<file path="config.mk">
export PLATFORM = asap7
export DESIGN_NAME = oled_spi_ctrl
export DESIGN_NICKNAME = d
export VERILOG_FILES = /design/src/rtl/oled_spi_ctrl.sv
export SDC_FILE = /design/constraint.sdc
export NUM_CORES = 1
export LEC_CHECK = 0
export BUFFER_PORTS_ARGS = -buffer_cell BUFx3_ASAP7_75t_R
export CAP_MARGIN = 20
export CELL_PAD_IN_SITES_DETAIL_PLACEMENT = 0
export CELL_PAD_IN_SITES_GLOBAL_PLACEMENT = 1
export CORE_ASPECT_RATIO = 1.5
export CORE_MARGIN = 1.2
export CORE_UTILIZATION = 35
export CORNER = WC
export CTS_CLUSTER_SIZE = 20
export DETAILED_ROUTE_END_ITERATION = 8
export GPL_ROUTABILITY_DRIVEN = 0
export GPL_TIMING_DRIVEN = 0
export PLACE_DENSITY_LB_ADDON = 0.1
export SYNTH_ARGS = -nofsm -noshare
export SYNTH_HDL_FRONTEND = slang
export SYNTH_SLANG_ARGS = --single-unit
</file>
<file path="constraint.sdc">
# times in ps, capacitances in fF
create_clock -name i_Clk -period 590 [get_ports i_Clk]
set_clock_uncertainty 5 [all_clocks]
set_input_delay 88.5 -clock i_Clk [delete_from_list [all_inputs] [get_ports i_Clk]]
set_output_delay 88.5 -clock i_Clk [all_outputs]
set_load 1 [all_outputs]
</file>
<file path="src/rtl/oled_spi_ctrl.sv">
// oled_spi_ctrl: SSD1306 OLED power-up sequencer and write-only SPI mode 0 byte serialiser.
// Define OLED_SPI_INIT_ROM_EN to stream the built-in 8-byte init command list after reset.
module oled_spi_ctrl #(
  parameter int CLK_DIV    = 4,
  parameter int RST_CYCLES = 1000,
  parameter int RST_WAIT   = 1000
) (
  input  logic       i_Clk,
  input  logic       i_Rst_n,
  input  logic [7:0] i_Byte,
  input  logic       i_DC,
  input  logic       i_Valid,
  output logic       o_Ready,
  output logic       o_Init_Done,
  output logic       o_Res,
  output logic       o_CS1_n,
  output logic       o_DC,
  output logic       o_CS2_n,
  output logic       o_D0,
  output logic       o_D1
);
  localparam int DW   = $clog2(CLK_DIV) + 1;
  localparam int RMAX = (RST_CYCLES > RST_WAIT) ? RST_CYCLES : RST_WAIT;
  localparam int RCW  = $clog2(RMAX + 1);
  typedef enum logic [2:0] {S_RST_LOW, S_RST_WAIT, S_IDLE, S_SHIFT, S_GAP} state_t;
  state_t state, nxt;
  logic [RCW-1:0] rcnt;
  logic [DW-1:0] div;
  logic [2:0] bit_cnt;
  logic phase;
  logic [7:0] sh;
  logic dc_q;
  logic done;
  logic more;
  logic rst_end, wait_end, div_end, bit_tick, last_bit;
  assign rst_end  = rcnt == RCW'(RST_CYCLES - 1);
  assign wait_end = rcnt == RCW'(RST_WAIT - 1);
  assign div_end  = div == DW'(CLK_DIV - 1);
  assign bit_tick = state == S_SHIFT && phase && div_end;
  assign last_bit = bit_tick && bit_cnt == 3'd7;
`ifdef OLED_SPI_INIT_ROM_EN
  logic [2:0] idx;
  logic init_run;
  function automatic logic [7:0] rom(input logic [2:0] i);
    case (i)
      3'd0: rom = 8'hAE;
      3'd1: rom = 8'hD5;
      3'd2: rom = 8'h80;
      3'd3: rom = 8'hA8;
      3'd4: rom = 8'h3F;
      3'd5: rom = 8'h8D;
      3'd6: rom = 8'h14;
      default: rom = 8'hAF;
    endcase
  endfunction
  assign more = init_run && idx != 3'd7;
`else
  assign more = 1'b0;
`endif
  // Next-state logic: the init list reuses the SHIFT/GAP framing, chaining bytes without visiting IDLE.
  always_comb begin
    nxt = state;
    case (state)
      S_RST_LOW:  nxt = rst_end ? S_RST_WAIT : S_RST_LOW;
`ifdef OLED_SPI_INIT_ROM_EN
      S_RST_WAIT: nxt = wait_end ? S_SHIFT : S_RST_WAIT;
`else
      S_RST_WAIT: nxt = wait_end ? S_IDLE : S_RST_WAIT;
`endif
      S_IDLE:     nxt = i_Valid ? S_SHIFT : S_IDLE;
      S_SHIFT:    nxt = last_bit ? S_GAP : S_SHIFT;
      S_GAP:      nxt = div_end ? (more ? S_SHIFT : S_IDLE) : S_GAP;
      default:    nxt = S_RST_LOW;
    endcase
  end
  // State register, counters and shift register; every counter reloads to zero when its state ends.
  always_ff @(posedge i_Clk) begin
    if (!i_Rst_n) begin
      state   <= S_RST_LOW;
      rcnt    <= '0;
      div     <= '0;
      phase   <= 1'b0;
      bit_cnt <= '0;
      sh      <= '0;
      dc_q    <= 1'b0;
      done    <= 1'b0;
`ifdef OLED_SPI_INIT_ROM_EN
      idx      <= '0;
      init_run <= 1'b0;
`endif
    end else begin
      state   <= nxt;
      rcnt    <= ((state == S_RST_LOW && !rst_end) || (state == S_RST_WAIT && !wait_end)) ? rcnt + 1'b1 : '0;
      div     <= ((state == S_SHIFT || state == S_GAP) && !div_end) ? div + 1'b1 : '0;
      phase   <= (state == S_SHIFT) ? phase ^ div_end : 1'b0;
      bit_cnt <= (state == S_SHIFT && !last_bit) ? bit_cnt + {2'b00, bit_tick} : '0;
      done    <= done | (nxt == S_IDLE);
      if (state == S_IDLE && i_Valid) begin
        sh   <= i_Byte;
        dc_q <= i_DC;
      end else if (bit_tick) begin
        sh <= {sh[6:0], 1'b0};
      end
`ifdef OLED_SPI_INIT_ROM_EN
      if (state == S_RST_WAIT && wait_end) begin
        sh       <= rom(3'd0);
        dc_q     <= 1'b0;
        idx      <= '0;
        init_run <= 1'b1;
      end
      if (state == S_GAP && div_end) begin
        init_run <= more;
        if (more) begin
          idx <= idx + 1'b1;
          sh  <= rom(idx + 1'b1);
        end
      end
`endif
    end
  end
  assign o_Ready     = state == S_IDLE;
  assign o_Init_Done = done;
  assign o_Res       = state != S_RST_LOW;
  assign o_CS1_n     = state != S_SHIFT;
  assign o_DC        = dc_q;
  assign o_CS2_n     = 1'b1;
  assign o_D0        = state == S_SHIFT && phase;
  assign o_D1        = state == S_SHIFT && sh[7];
endmodule

</file>
==> out/metrics.json, run 1 <==
{
  "setup.worst_path.end": "o_D0",
  "mapped_nets": 173,
  "num_antenna_cells": 0,
  "synth_area_um2": 21.1,
  "worstSetupPathType": "reg -> out",
  "yosys.cell_types.count": 33,
  "clock.fmax_mhz": 2050,
  "r2r-start": "rcnt[0]$_SDFF_PN0_",
  "finalHoldViolations": 0,
  "highest_metal_layer_with_signal_wires": "M5",
  "grt_max_degree": 11,
  "report.power.total_mw": 0.0764,
  "maxCapViolCount": 0,
  "post_cts_resize_count": 0,
  "cts_post_setup_buffers_inserted": 0,
  "powerDensity_nw_per_um2": 3040,
  "final.min_clock_period_ps": 488,
  "intPower_mw": 0.0589,
  "core_um2": 57.5,
  "finalNetCount": 198,
  "clockRootBuffer": "BUFx2_ASAP7_75t_R",
  "cts-root-to-sink-buffers": 2,
  "power.switching_fraction_pct": 22.4,
  "worstPathMaxFanout": 10,
  "wl_m4_um": 18,
  "io-pin-count": 20,
  "grt_pass1_wl_um": 640,
  "synthToLayoutAreaGrowth_pct": 19.1,
  "crit_path_start_kind": "flop",
  "drtIter0Drc": 18,
  "mostFrequentLayoutCell": "DFFHQNx1_ASAP7_75t_R",
  "slew-limit-headroom_pct": 67.0,
  "tritoncts_clock_tree": "done",
  "via_count": 1388,
  "timing.final.setup_violations": 0,
  "tightestPinTransition_ps": 106,
  "start_util_pct": 36.7,
  "reg2regPathDepth": 5,
  "power.share.clock_pct": 31.9,
  "routedWlPerCell_um": 1.48,
  "cts-htree-levels": 2,
  "dpl_cell_area_um2": 24.7,
  "crit_required_ps": 497,
  "chipWidth_um": 8.74,
  "routed_via_density": 5.49,
  "cts_buffers": 5,
  "grt_util_all_layers_pct": 4.76,
  "power.combinational.fraction_pct": 4.9,
  "ant_nets": 0,
  "setup_ws_ps": 102,
  "filler_cell_count": 318,
  "syn_avg_cell_area_um2": 0.131,
  "ff2ff_setup_slack_ps": 146,
  "worstPathArrival_ps": 394,
  "setup_slack_placement_ps": 148,
  "first_global_vias": 1468,
  "ys_seq_elements": 30,
  "detail_route.first_pass.iterations": 2,
  "most-common-layout-cells": "30 x DFFHQNx1_ASAP7_75t_R, 18 x INVx1_ASAP7_75t_R, 18 x BUFx3_ASAP7_75t_R, 17 x AND2x2_ASAP7_75t_R, 15 x BUFx2_ASAP7_75t_R",
  "buffer_ports.inserted": 18,
  "power.net_switching_mw": 0.0171,
  "fp-row-count": 34,
  "seqPwrFrac_pct": 63.2,
  "timing_max_transition_violations_final": 0,
  "ratio_of_cells_with_drive_above_1_in_the_final_layout_pct": 44.9,
  "post_synth_inst_count": 161,
  "critPathCaptureType": "output pin",
  "critical_path.reg2reg.endpoint": "rcnt[9]$_SDFF_PN0_",
  "dr_wl_m3_um": 191,
  "route.detailed.drc": 0,
  "die_area_um2": 104,
  "final_min_period_over_clock_period_pct": 82.6,
  "number_of_buffers_added_to_fix_hold_violations_after_cts": 0,
  "outcome": "completed",
  "wl_um": 375,
  "ys.warnings.count": 1,
  "clk_transition_reported_paths_ps": 42,
  "power_leakage_nw": 350,
  "globalRouteOverflowTotal": 0,
  "hold_path.startpoint": "i_Rst_n",
  "postSynth.asyncResetShare_pct": 0,
  "min-delay-path-class": "in -> reg",
  "final_design_area_no_fill_um2": 25.1,
  "wl_m2_um": 142,
  "die_y_um": 11.9,
  "clock_sinks": 30,
  "vdd_drop_max_v": 0.000662,
  "post-dp-hpwl_um": 290,
  "worst_skew_pair.late_latency_ps": 72,
  "synthFlopType": "DFFHQNx1_ASAP7_75t_R",
  "rsz0062_at_grt": "false",
  "seq_area_frac_synth_pct": 41.5,
  "post_route_setup_tns_ps": 0,
  "worst_setup_path_startpoint": "state[1]$_SDFF_PN0_"
}
## sequential cells by signal (all words and copies together) (netlist names)
signal	count
phase	1
sh	8
rcnt	10
o_DC	1
state	3
div	3
o_Init_Done	1
bit_cnt	3
## area by class of cell
cell class | instances | area (µm²) | area share, %
plain buffers | 10 | 0.729 | 2.90
well taps | 68 | 1.98 | 7.89
tie cells | 1 | 0.0437 | 0.174
multi-input cells | 102 | 10.8 | 42.9
clock buffers | 6 | 0.481 | 1.91
repair buffers | 18 | 1.57 | 6.26
inverters | 18 | 0.787 | 3.13
flip-flops and latches | 30 | 8.75 | 34.8
## power by group through the flow
stage	sequential [mW]	combinational, mW	clock, mW
6_report	0.0483	0.00374	0.0244
5_1_grt	0.0483	0.00393	0.0262
4_1_cts	0.0483	0.00378	0.0246
3_5_place_dp	0.0503	0.00377	0
3_3_place_gp	0.0503	0.00375	0
2_1_floorplan	0.0502	0.00207	0
## worst min-delay path by stage
stage / depth (start not counted) / slack, ps / to
after floorplan: 1 / 69 / o_Init_Done$_SDFF_PN0_
after global placement: 1 / 75 / o_Init_Done$_SDFF_PN0_
after detailed placement: 1 / 75 / o_Init_Done$_SDFF_PN0_
after CTS: 3 / 54 / o_Init_Done$_SDFF_PN0_
after global routing: 3 / 52 / o_Init_Done$_SDFF_PN0_
final: 3 / 54 / o_Init_Done$_SDFF_PN0_
## cell usage after synthesis, drive strengths merged, types with 3 or more instances
cell | n | share of area (%)
AND2 | 18 | 7.7
AND3 | 14 | 6.0
AO21 | 4 | 1.7
BUF | 10 | 3.5
DFFHQN | 30 | 41
INV | 18 | 3.7
NAND2 | 9 | 3.7
NOR2 | 4 | 1.7
OA21 | 7 | 3.4
OA211 | 6 | 3.3
OAI21 | 3 | 1.7
OR2 | 4 | 1.9
OR3 | 6 | 2.6
OR4 | 3 | 1.5
OR5 | 3 | 1.7
XNOR2 | 3 | 2.3
XOR2 | 4 | 3.0
## critical path, cell delays in order (launching register included)
cell	delay (ps)
DFFHQNx1_ASAP7_75t_R	107
INVx1_ASAP7_75t_R	34
AND3x1_ASAP7_75t_R	58
BUFx2_ASAP7_75t_R	58
AND2x2_ASAP7_75t_R	40
BUFx3_ASAP7_75t_R	24
## metrics by stage
step	utilization (%)	instances	hold WS (ps)
CTS	43.7	253	53.5
global placement	42.9	247	75.4
finish	43.7	253	54.3
floorplan	-	161	69.4
detailed placement	42.9	247	75.4
global route	43.7	253	52.4
## layer usage
| layer | vias to the layer above | GRT usage, % |
|---|---|---|
| M7 | - | 0 |
| M6 | 0 | 0 |
| M5 | 0 | 2.18 |
| M4 | 16 | 1.45 |
| M3 | 47 | 10.3 |
| M2 | 735 | 9.20 |
| M1 | 590 | - |
## cells by family after synthesis
logic type	after synthesis	synth area share [%]
AND/OR/NAND/NOR	65	29.1
XOR/XNOR	7	5.32
buffers and inverters	28	7.19
AO/OA/AOI/OAI	30	16.7
other	1	0.207
flip-flops	30	41.5
(Power assumes the default switching activity.)
==> run 2, diff against run 1 <==
clock period = 490 ps   (was 590 ps; I/O delays follow)
==> run 2 against run 1 <==
First-iteration DRC count is the same. Total power grew 20%. Utilization grew 0.13 points. Register-to-register slack lost 100 ps. Final cell count grew 0.40%. Critical path depth is the same. Combinational power grew 19%. Sequential share of layout area shrank 0.10 points. Sequential cell count is the same. Non-clock buffer count grew 1. Worst setup slack lost 78 ps. Largest power group unchanged.
==> out/metrics.json, run 2 (synthesized netlist as in run 1, its figures left out) <==
{
  "grt_util_all_layers": {"value": 4.76, "unit": "%", "change": "unchanged"},
  "worst_skew_pair.late_latency": {"value": 72, "unit": "ps", "change": "about the same"},
  "finalHoldViolations": {"value": 0, "change": "unchanged"},
  "rsz0062_at_grt": {"value": "false", "change": "unchanged"},
  "cts_buffers": {"value": 5, "change": "unchanged"},
  "routedWlPerCell": {"value": 1.47, "unit": "µm", "change": "was 1.48 µm"},
  "setup_slack_placement": {"value": 48.4, "unit": "ps", "change": "was 148 ps"},
  "reg2regPathDepth": {"value": 5, "change": "unchanged"},
  "buffer_ports.inserted": {"value": 18, "change": "unchanged"},
  "hold_path.startpoint": {"value": "i_Rst_n", "change": "unchanged"},
  "ratio_of_cells_with_drive_above_1_in_the_final_layout": {"value": 45.2, "unit": "%", "change": "was 44.9%"},
  "routed_via_density": {"value": 5.44, "change": "was 5.49"},
  "r2r-start": {"value": "rcnt[0]$_SDFF_PN0_", "change": "unchanged"},
  "fp-row-count": {"value": 34, "change": "unchanged"},
  "detail_route.first_pass.iterations": {"value": 2, "change": "unchanged"},
  "number_of_flip_flops_under_the_largest_register_name": {"value": 10, "change": "unchanged"},
  "tritoncts_clock_tree": {"value": "done", "change": "unchanged"},
  "core": {"value": 57.5, "unit": "µm²", "change": "unchanged"},
  "via_count": {"value": 1381, "change": "was 1,388"},
  "io-pin-count": {"value": 20, "change": "unchanged"},
  "post_route_setup_tns": {"value": 0, "unit": "ps", "change": "unchanged"},
  "post-dp-hpwl": {"value": 290, "unit": "µm", "change": "unchanged"},
  "max_flop_register": {"value": "rcnt", "change": "unchanged"},
  "min_delay_worst_endpoint": {"value": "o_Init_Done$_SDFF_PN0_", "change": "unchanged"},
  "number_of_buffers_added_to_fix_hold_violations_after_cts": {"value": 0, "change": "unchanged"},
  "post_cts_resize_count": {"value": 0, "change": "unchanged"},
  "route.detailed.drc": {"value": 0, "change": "unchanged"},
  "die_y": {"value": 11.9, "unit": "µm", "change": "unchanged"},
  "cts-root-to-sink-buffers": {"value": 2, "change": "unchanged"},
  "critPathCaptureType": {"value": "output pin", "change": "unchanged"},
  "finalNetCount": {"value": 199, "change": "was 198"},
  "slew-limit-headroom": {"value": 67.0, "unit": "%", "change": "unchanged"},
  "powerDensity": {"value": 3650, "unit": "nW/µm²", "change": "was 3040 nW/µm²"},
  "final.min_clock_period_ps": 466,
  "mostFrequentLayoutCell": {"value": "DFFHQNx1_ASAP7_75t_R", "change": "unchanged"},
  "chipWidth": {"value": 8.74, "unit": "µm", "change": "unchanged"},
  "first_global_vias": {"value": 1468, "change": "unchanged"},
  "outcome": {"value": "completed", "change": "unchanged"},
  "drtIter0Drc": {"value": 18, "change": "unchanged"},
  "ff2ff_setup_slack": {"value": 46, "unit": "ps", "change": "was 146 ps"},
  "die_area": {"value": 104, "unit": "µm²", "change": "unchanged"},
  "worstPathMaxFanout": {"value": 10, "change": "unchanged"},
  "maxCapViolCount": {"value": 0, "change": "unchanged"},
  "crit_path_start_kind": {"value": "flop", "change": "unchanged"},
  "worst_hold_path.num_cells": {"value": 3, "change": "unchanged"},
  "start_util": {"value": 36.7, "unit": "%", "change": "unchanged"},
  "timing_max_transition_violations_final": {"value": 0, "change": "unchanged"},
  "cts_post_setup_buffers_inserted": {"value": 0, "change": "unchanged"},
  "grt_pass1_wl": {"value": 640, "unit": "µm", "change": "unchanged"},
  "clock_sinks": {"value": 30, "change": "unchanged"},
  "worstSetupPathType": {"value": "reg -> out", "change": "unchanged"},
  "clock.fmax_mhz": 2150,
  "timing.hold.ws": {"value": 39.4, "unit": "ps", "change": "was 54.3 ps"},
  "power_leakage": {"value": 351, "unit": "nW", "change": "was 350 nW"},
  "largest_registers": {"value": "rcnt (10), sh (8)", "change": "unchanged"},
  "clk_transition_reported_paths": {"value": 42, "unit": "ps", "change": "about the same"},
  "cts-htree-levels": {"value": 2, "change": "unchanged"},
  "timing.final.setup_violations": {"value": 0, "change": "unchanged"},
  "globalRouteOverflowTotal": {"value": 0, "change": "unchanged"},
  "grt_max_degree": {"value": 11, "change": "unchanged"},
  "min-delay-path-class": {"value": "in -> reg", "change": "unchanged"},
  "wl": {"value": 374, "unit": "µm", "change": "was 375 µm"},
  "vdd_drop_max": {"value": 0.000796, "unit": "V", "change": "was 0.000662 V"},
  "crit_required": {"value": 412, "unit": "ps", "change": "was 497 ps"},
  "tightestPinTransition": {"value": 106, "unit": "ps", "change": "unchanged"},
  "ant_nets": {"value": 0, "change": "unchanged"},
  "setup_ws": {"value": 24.0, "unit": "ps", "change": "was 102 ps"},
  "critical_path.reg2reg.endpoint": {"value": "rcnt[9]$_SDFF_PN0_", "change": "unchanged"},
  "clockRootBuffer": {"value": "BUFx2_ASAP7_75t_R", "change": "unchanged"},
  "final_min_period_over_clock_period_pct": 95.1,
  "most-common-layout-cells": {"value": "30 x DFFHQNx1_ASAP7_75t_R, 18 x INVx1_ASAP7_75t_R, 18 x BUFx3_ASAP7_75t_R, 17 x AND2x2_ASAP7_75t_R, 16 x BUFx2_ASAP7_75t_R", "change": "was 30 x DFFHQNx1_ASAP7_75t_R, 18 x INVx1_ASAP7_75t_R, 18 x BUFx3_ASAP7_75t_R, 17 x AND2x2_ASAP7_75t_R, 15 x BUFx2_ASAP7_75t_R"},
  "num_antenna_cells": {"value": 0, "change": "unchanged"},
  "worstPathArrival": {"value": 388, "unit": "ps", "change": "was 394 ps"},
  "synthToLayoutAreaGrowth": {"value": 19.5, "unit": "%", "change": "was 19.1%"}
}
run 2: final cells by class:
type                    instances  area [µm²]
well taps                      68        1.98
inverters                      18       0.787
fillers                       320        32.3
multi-input cells             102        10.8
flip-flops and latches         30        8.75
tie cells                       1      0.0437
repair buffers                 19        1.65
clock buffers                   6       0.481
plain buffers                  10       0.729
run 2: worst max path at each step:
stage,endpoint,startpoint,slack (ps),cells past startpoint
6_report,o_D0,state[1]$_SDFF_PN0_,24,5
2_1_floorplan,rcnt[9]$_SDFF_PN0_,rcnt[0]$_SDFF_PN0_,66,5
4_1_cts,o_D0,state[1]$_SDFF_PN0_,11,5
3_3_place_gp,rcnt[9]$_SDFF_PN0_,rcnt[0]$_SDFF_PN0_,50,5
5_1_grt,o_D0,state[1]$_SDFF_PN0_,5,5
3_5_place_dp,rcnt[9]$_SDFF_PN0_,rcnt[0]$_SDFF_PN0_,48,5
run 2: worst max-delay path: stages (launching register included):
cell and delay (ps):
DFFHQNx1_ASAP7_75t_R 103, INVx1_ASAP7_75t_R 32, AND3x1_ASAP7_75t_R 58, BUFx2_ASAP7_75t_R 58, AND2x2_ASAP7_75t_R 40, BUFx3_ASAP7_75t_R 24
run 2: routing by layer:
metal / routed length (µm) / vias to the layer above / global-route usage (%)
M1: - / 592 / -
M2: 143 / 724 / 9.20
M3: 190 / 49 / 10.3
M4: 19 / 16 / 1.45
M5: 21 / 0 / 2.18
M6: 0 / 0 / 0
M7: 0 / - / 0
run 2: metrics by stage:
stage	total power [mW]	utilization, %	instances	instance area, µm²
after CTS	0.0923	43.7	253	25.1
after detailed placement	0.0651	42.9	247	24.7
after global routing	0.0944	43.8	254	25.2
after global placement	0.0650	42.9	247	24.7
final	0.0920	43.8	254	25.2
after floorplan	0.0629	-	161	21.1
run 2: power by group:
group	switching, mW	internal [mW]	total [mW]
clock network	0.0183	0.0110	0.0294
logic	0.00159	0.00260	0.00446
registers	0.000755	0.0573	0.0581
==> run 3, diff against run 2 <==
GPL_ROUTABILITY_DRIVEN = default   (was 0)
RECOVER_POWER = 100   (was default)
==> run 3 against run 2 <==
Count of clock-buffer cells in the layout did not move. Cell area down 0.35%. Sequential cell count is the same. Via count is the same. Worst setup slack barely moved. Clock power about the same. Non-clock buffer count unchanged. Combinational power about the same. First-iteration DRC count did not move. Register-to-register slack about the same. Global-route usage unchanged. Die area did not move. Critical path type unchanged. Highest routed layer unchanged.
==> out/metrics.json, run 3 (synthesized netlist as in run 1, its figures left out) <==
{
  "outcome": {"value": "completed", "change": "unchanged"},
  "power_leakage": {"value": 345, "unit": "nW", "change": "was 351 nW"},
  "route.detailed.drc": {"value": 0, "change": "unchanged"},
  "worst_hold_path.num_cells": {"value": 3, "change": "unchanged"},
  "drtIter0Drc": {"value": 18, "change": "unchanged"},
  "grt_util_all_layers": {"value": 4.76, "unit": "%", "change": "unchanged"},
  "largest_registers": {"value": "rcnt (10), sh (8)", "change": "unchanged"},
  "detail_route.first_pass.iterations": {"value": 2, "change": "unchanged"},
  "die_area": {"value": 104, "unit": "µm²", "change": "unchanged"},
  "clock_sinks": {"value": 30, "change": "unchanged"},
  "post-place-cells": {"value": 247, "change": "unchanged"},
  "via_count": {"value": 1381, "change": "unchanged"},
  "routed_via_density": {"value": 5.44, "change": "unchanged"},
  "final.min_clock_period": {"value": 466, "unit": "ps", "change": "about the same"},
  "crit_path_start_kind": {"value": "flop", "change": "unchanged"},
  "layout_cells_excl_fill": {"value": 254, "change": "unchanged"},
  "powerDensity": {"value": 3660, "unit": "nW/µm²", "change": "was 3650 nW/µm²"},
  "post_cts_resize_count": {"value": 0, "change": "unchanged"},
  "die_y": {"value": 11.9, "unit": "µm", "change": "unchanged"},
  "rsz0062_at_grt": {"value": "false", "change": "unchanged"},
  "max_flop_register": {"value": "rcnt", "change": "unchanged"},
  "critPathCaptureType": {"value": "output pin", "change": "unchanged"},
  "post_route_setup_tns": {"value": 0, "unit": "ps", "change": "unchanged"},
  "grt_max_degree": {"value": 11, "change": "unchanged"},
  "globalplace.congestion": 0.489,
  "clock.fmax": {"value": 2150, "unit": "MHz", "change": "about the same"},
  "start_util": {"value": 36.7, "unit": "%", "change": "unchanged"},
  "routedWlPerCell": {"value": 1.47, "unit": "µm", "change": "unchanged"},
  "slew-limit-headroom": {"value": 67.0, "unit": "%", "change": "unchanged"},
  "clk_transition_reported_paths": {"value": 42, "unit": "ps", "change": "about the same"},
  "finalHoldViolations": {"value": 0, "change": "unchanged"},
  "cts-htree-levels": {"value": 2, "change": "unchanged"},
  "core": {"value": 57.5, "unit": "µm²", "change": "unchanged"},
  "filler_cell_count": {"value": 326, "change": "was 320"},
  "report.power.total": {"value": 0.0920, "unit": "mW", "change": "about the same"},
  "worstPathArrival": {"value": 388, "unit": "ps", "change": "about the same"},
  "maxCapViolCount": {"value": 0, "change": "unchanged"},
  "synthToLayoutAreaGrowth": {"value": 19.1, "unit": "%", "change": "was 19.5%"},
  "fp-row-count": {"value": 34, "change": "unchanged"},
  "timing.hold.ws": {"value": 39.4, "unit": "ps", "change": "about the same"},
  "tightestPinTransition": {"value": 106, "unit": "ps", "change": "unchanged"},
  "cts-root-to-sink-buffers": {"value": 2, "change": "unchanged"},
  "most-common-layout-cells": {"value": "30 x DFFHQNx1_ASAP7_75t_R, 22 x BUFx2_ASAP7_75t_R, 18 x INVx1_ASAP7_75t_R, 17 x AND2x2_ASAP7_75t_R, 12 x BUFx3_ASAP7_75t_R", "change": "was 30 x DFFHQNx1_ASAP7_75t_R, 18 x INVx1_ASAP7_75t_R, 18 x BUFx3_ASAP7_75t_R, 17 x AND2x2_ASAP7_75t_R, 16 x BUFx2_ASAP7_75t_R"},
  "first_global_vias": {"value": 1468, "change": "unchanged"},
  "worstSetupPathType": {"value": "reg -> out", "change": "unchanged"},
  "timing_max_transition_violations_final": {"value": 0, "change": "unchanged"},
  "grt_pass1_wl": {"value": 640, "unit": "µm", "change": "unchanged"},
  "buffer_ports.inserted": {"value": 18, "change": "unchanged"},
  "clockRootBuffer": {"value": "BUFx2_ASAP7_75t_R", "change": "unchanged"},
  "cts_buffers": {"value": 5, "change": "unchanged"},
  "number_of_buffers_added_to_fix_hold_violations_after_cts": {"value": 0, "change": "unchanged"},
  "min-delay-path-class": {"value": "in -> reg", "change": "unchanged"},
  "reg2regPathDepth": {"value": 5, "change": "unchanged"},
  "worstPathMaxFanout": {"value": 10, "change": "unchanged"},
  "ff2ff_setup_slack": {"value": 46, "unit": "ps", "change": "about the same"},
  "mostFrequentLayoutCell": {"value": "DFFHQNx1_ASAP7_75t_R", "change": "unchanged"},
  "post-dp-hpwl": {"value": 290, "unit": "µm", "change": "unchanged"},
  "number_of_flip_flops_under_the_largest_register_name": {"value": 10, "change": "unchanged"},
  "ant_nets": {"value": 0, "change": "unchanged"},
  "vdd_drop_max": {"value": 0.000797, "unit": "V", "change": "was 0.000796 V"},
  "worst_skew_pair.late_latency": {"value": 72, "unit": "ps", "change": "about the same"},
  "finalNetCount": {"value": 199, "change": "unchanged"},
  "globalRouteOverflowTotal": {"value": 0, "change": "unchanged"},
  "final_min_period_over_clock_period": {"value": 95.1, "unit": "%", "change": "about the same"},
  "wl": {"value": 374, "unit": "µm", "change": "unchanged"},
  "num_antenna_cells": {"value": 0, "change": "unchanged"},
  "crit_required": {"value": 412, "unit": "ps", "change": "about the same"},
  "chipWidth": {"value": 8.74, "unit": "µm", "change": "unchanged"},
  "timing.final.setup_violations": {"value": 0, "change": "unchanged"},
  "ratio_of_cells_with_drive_above_1_in_the_final_layout": {"value": 45.2, "unit": "%", "change": "unchanged"},
  "tritoncts_clock_tree": {"value": "done", "change": "unchanged"},
  "io-pin-count": {"value": 20, "change": "unchanged"}
}
## run 3: metrics by stage
stage                     setup slack (ps)  cell area (µm²)  utilization, %
after floorplan                       66.3             21.1               -
after global placement                49.6             24.7            42.9
after detailed placement              48.4             24.7            42.9
after CTS                             11.4             25.1            43.7
after global routing                  4.69             25.1            43.7
final                                 24.0             25.1            43.7
## run 3: path summary, 6_finish.rpt
path	from	end
min reg2reg	o_Init_Done$_SDFF_PN0_	o_Init_Done$_SDFF_PN0_
max reg2reg	rcnt[0]$_SDFF_PN0_	rcnt[9]$_SDFF_PN0_
max	state[1]$_SDFF_PN0_	o_D0
min	i_Rst_n	o_Init_Done$_SDFF_PN0_
## run 3: area by class of cell
type / count / area (µm²) / share of cell area [%]
well taps: 68 / 1.98 / 7.89
flip-flops and latches: 30 / 8.75 / 34.8
repair buffers: 19 / 1.56 / 6.21
tie cells: 1 / 0.0437 / 0.174
clock buffers: 6 / 0.481 / 1.92
plain buffers: 10 / 0.729 / 2.90
multi-input cells: 102 / 10.8 / 42.9
inverters: 18 / 0.787 / 3.13
## run 3: worst max-delay path, cell delays in order (launching register included)
cell	delay (ps)
DFFHQNx1_ASAP7_75t_R	103
INVx1_ASAP7_75t_R	32
AND3x1_ASAP7_75t_R	58
BUFx2_ASAP7_75t_R	58
AND2x2_ASAP7_75t_R	40
BUFx3_ASAP7_75t_R	24
## run 3: per-layer routing
| layer | share of wire, % | GRT usage, % | routed length, µm | up-vias |
|---|---|---|---|---|
| M5 | 5.6 | 2.18 | 21 | 0 |
| M3 | 51 | 10.3 | 190 | 49 |
| M2 | 38 | 9.20 | 143 | 724 |
| M6 | 0 | 0 | 0 | 0 |
| M7 | 0 | 0 | 0 | - |
| M4 | 5.1 | 1.45 | 19 | 16 |
| M1 | - | - | - | 592 |
## run 3: repair_timing
action                                  4_1_cts  5_1_grt
setup buffers                                 0        1
hold endpoints to repair                      0        0
endpoints found under the setup margin        0        1
## run 3: power by group
part           switching (mW)  leakage (nW)  internal [mW]
sequential           0.000755          75.9         0.0573
combinational         0.00159           263        0.00260
clock                  0.0183          6.60         0.0110
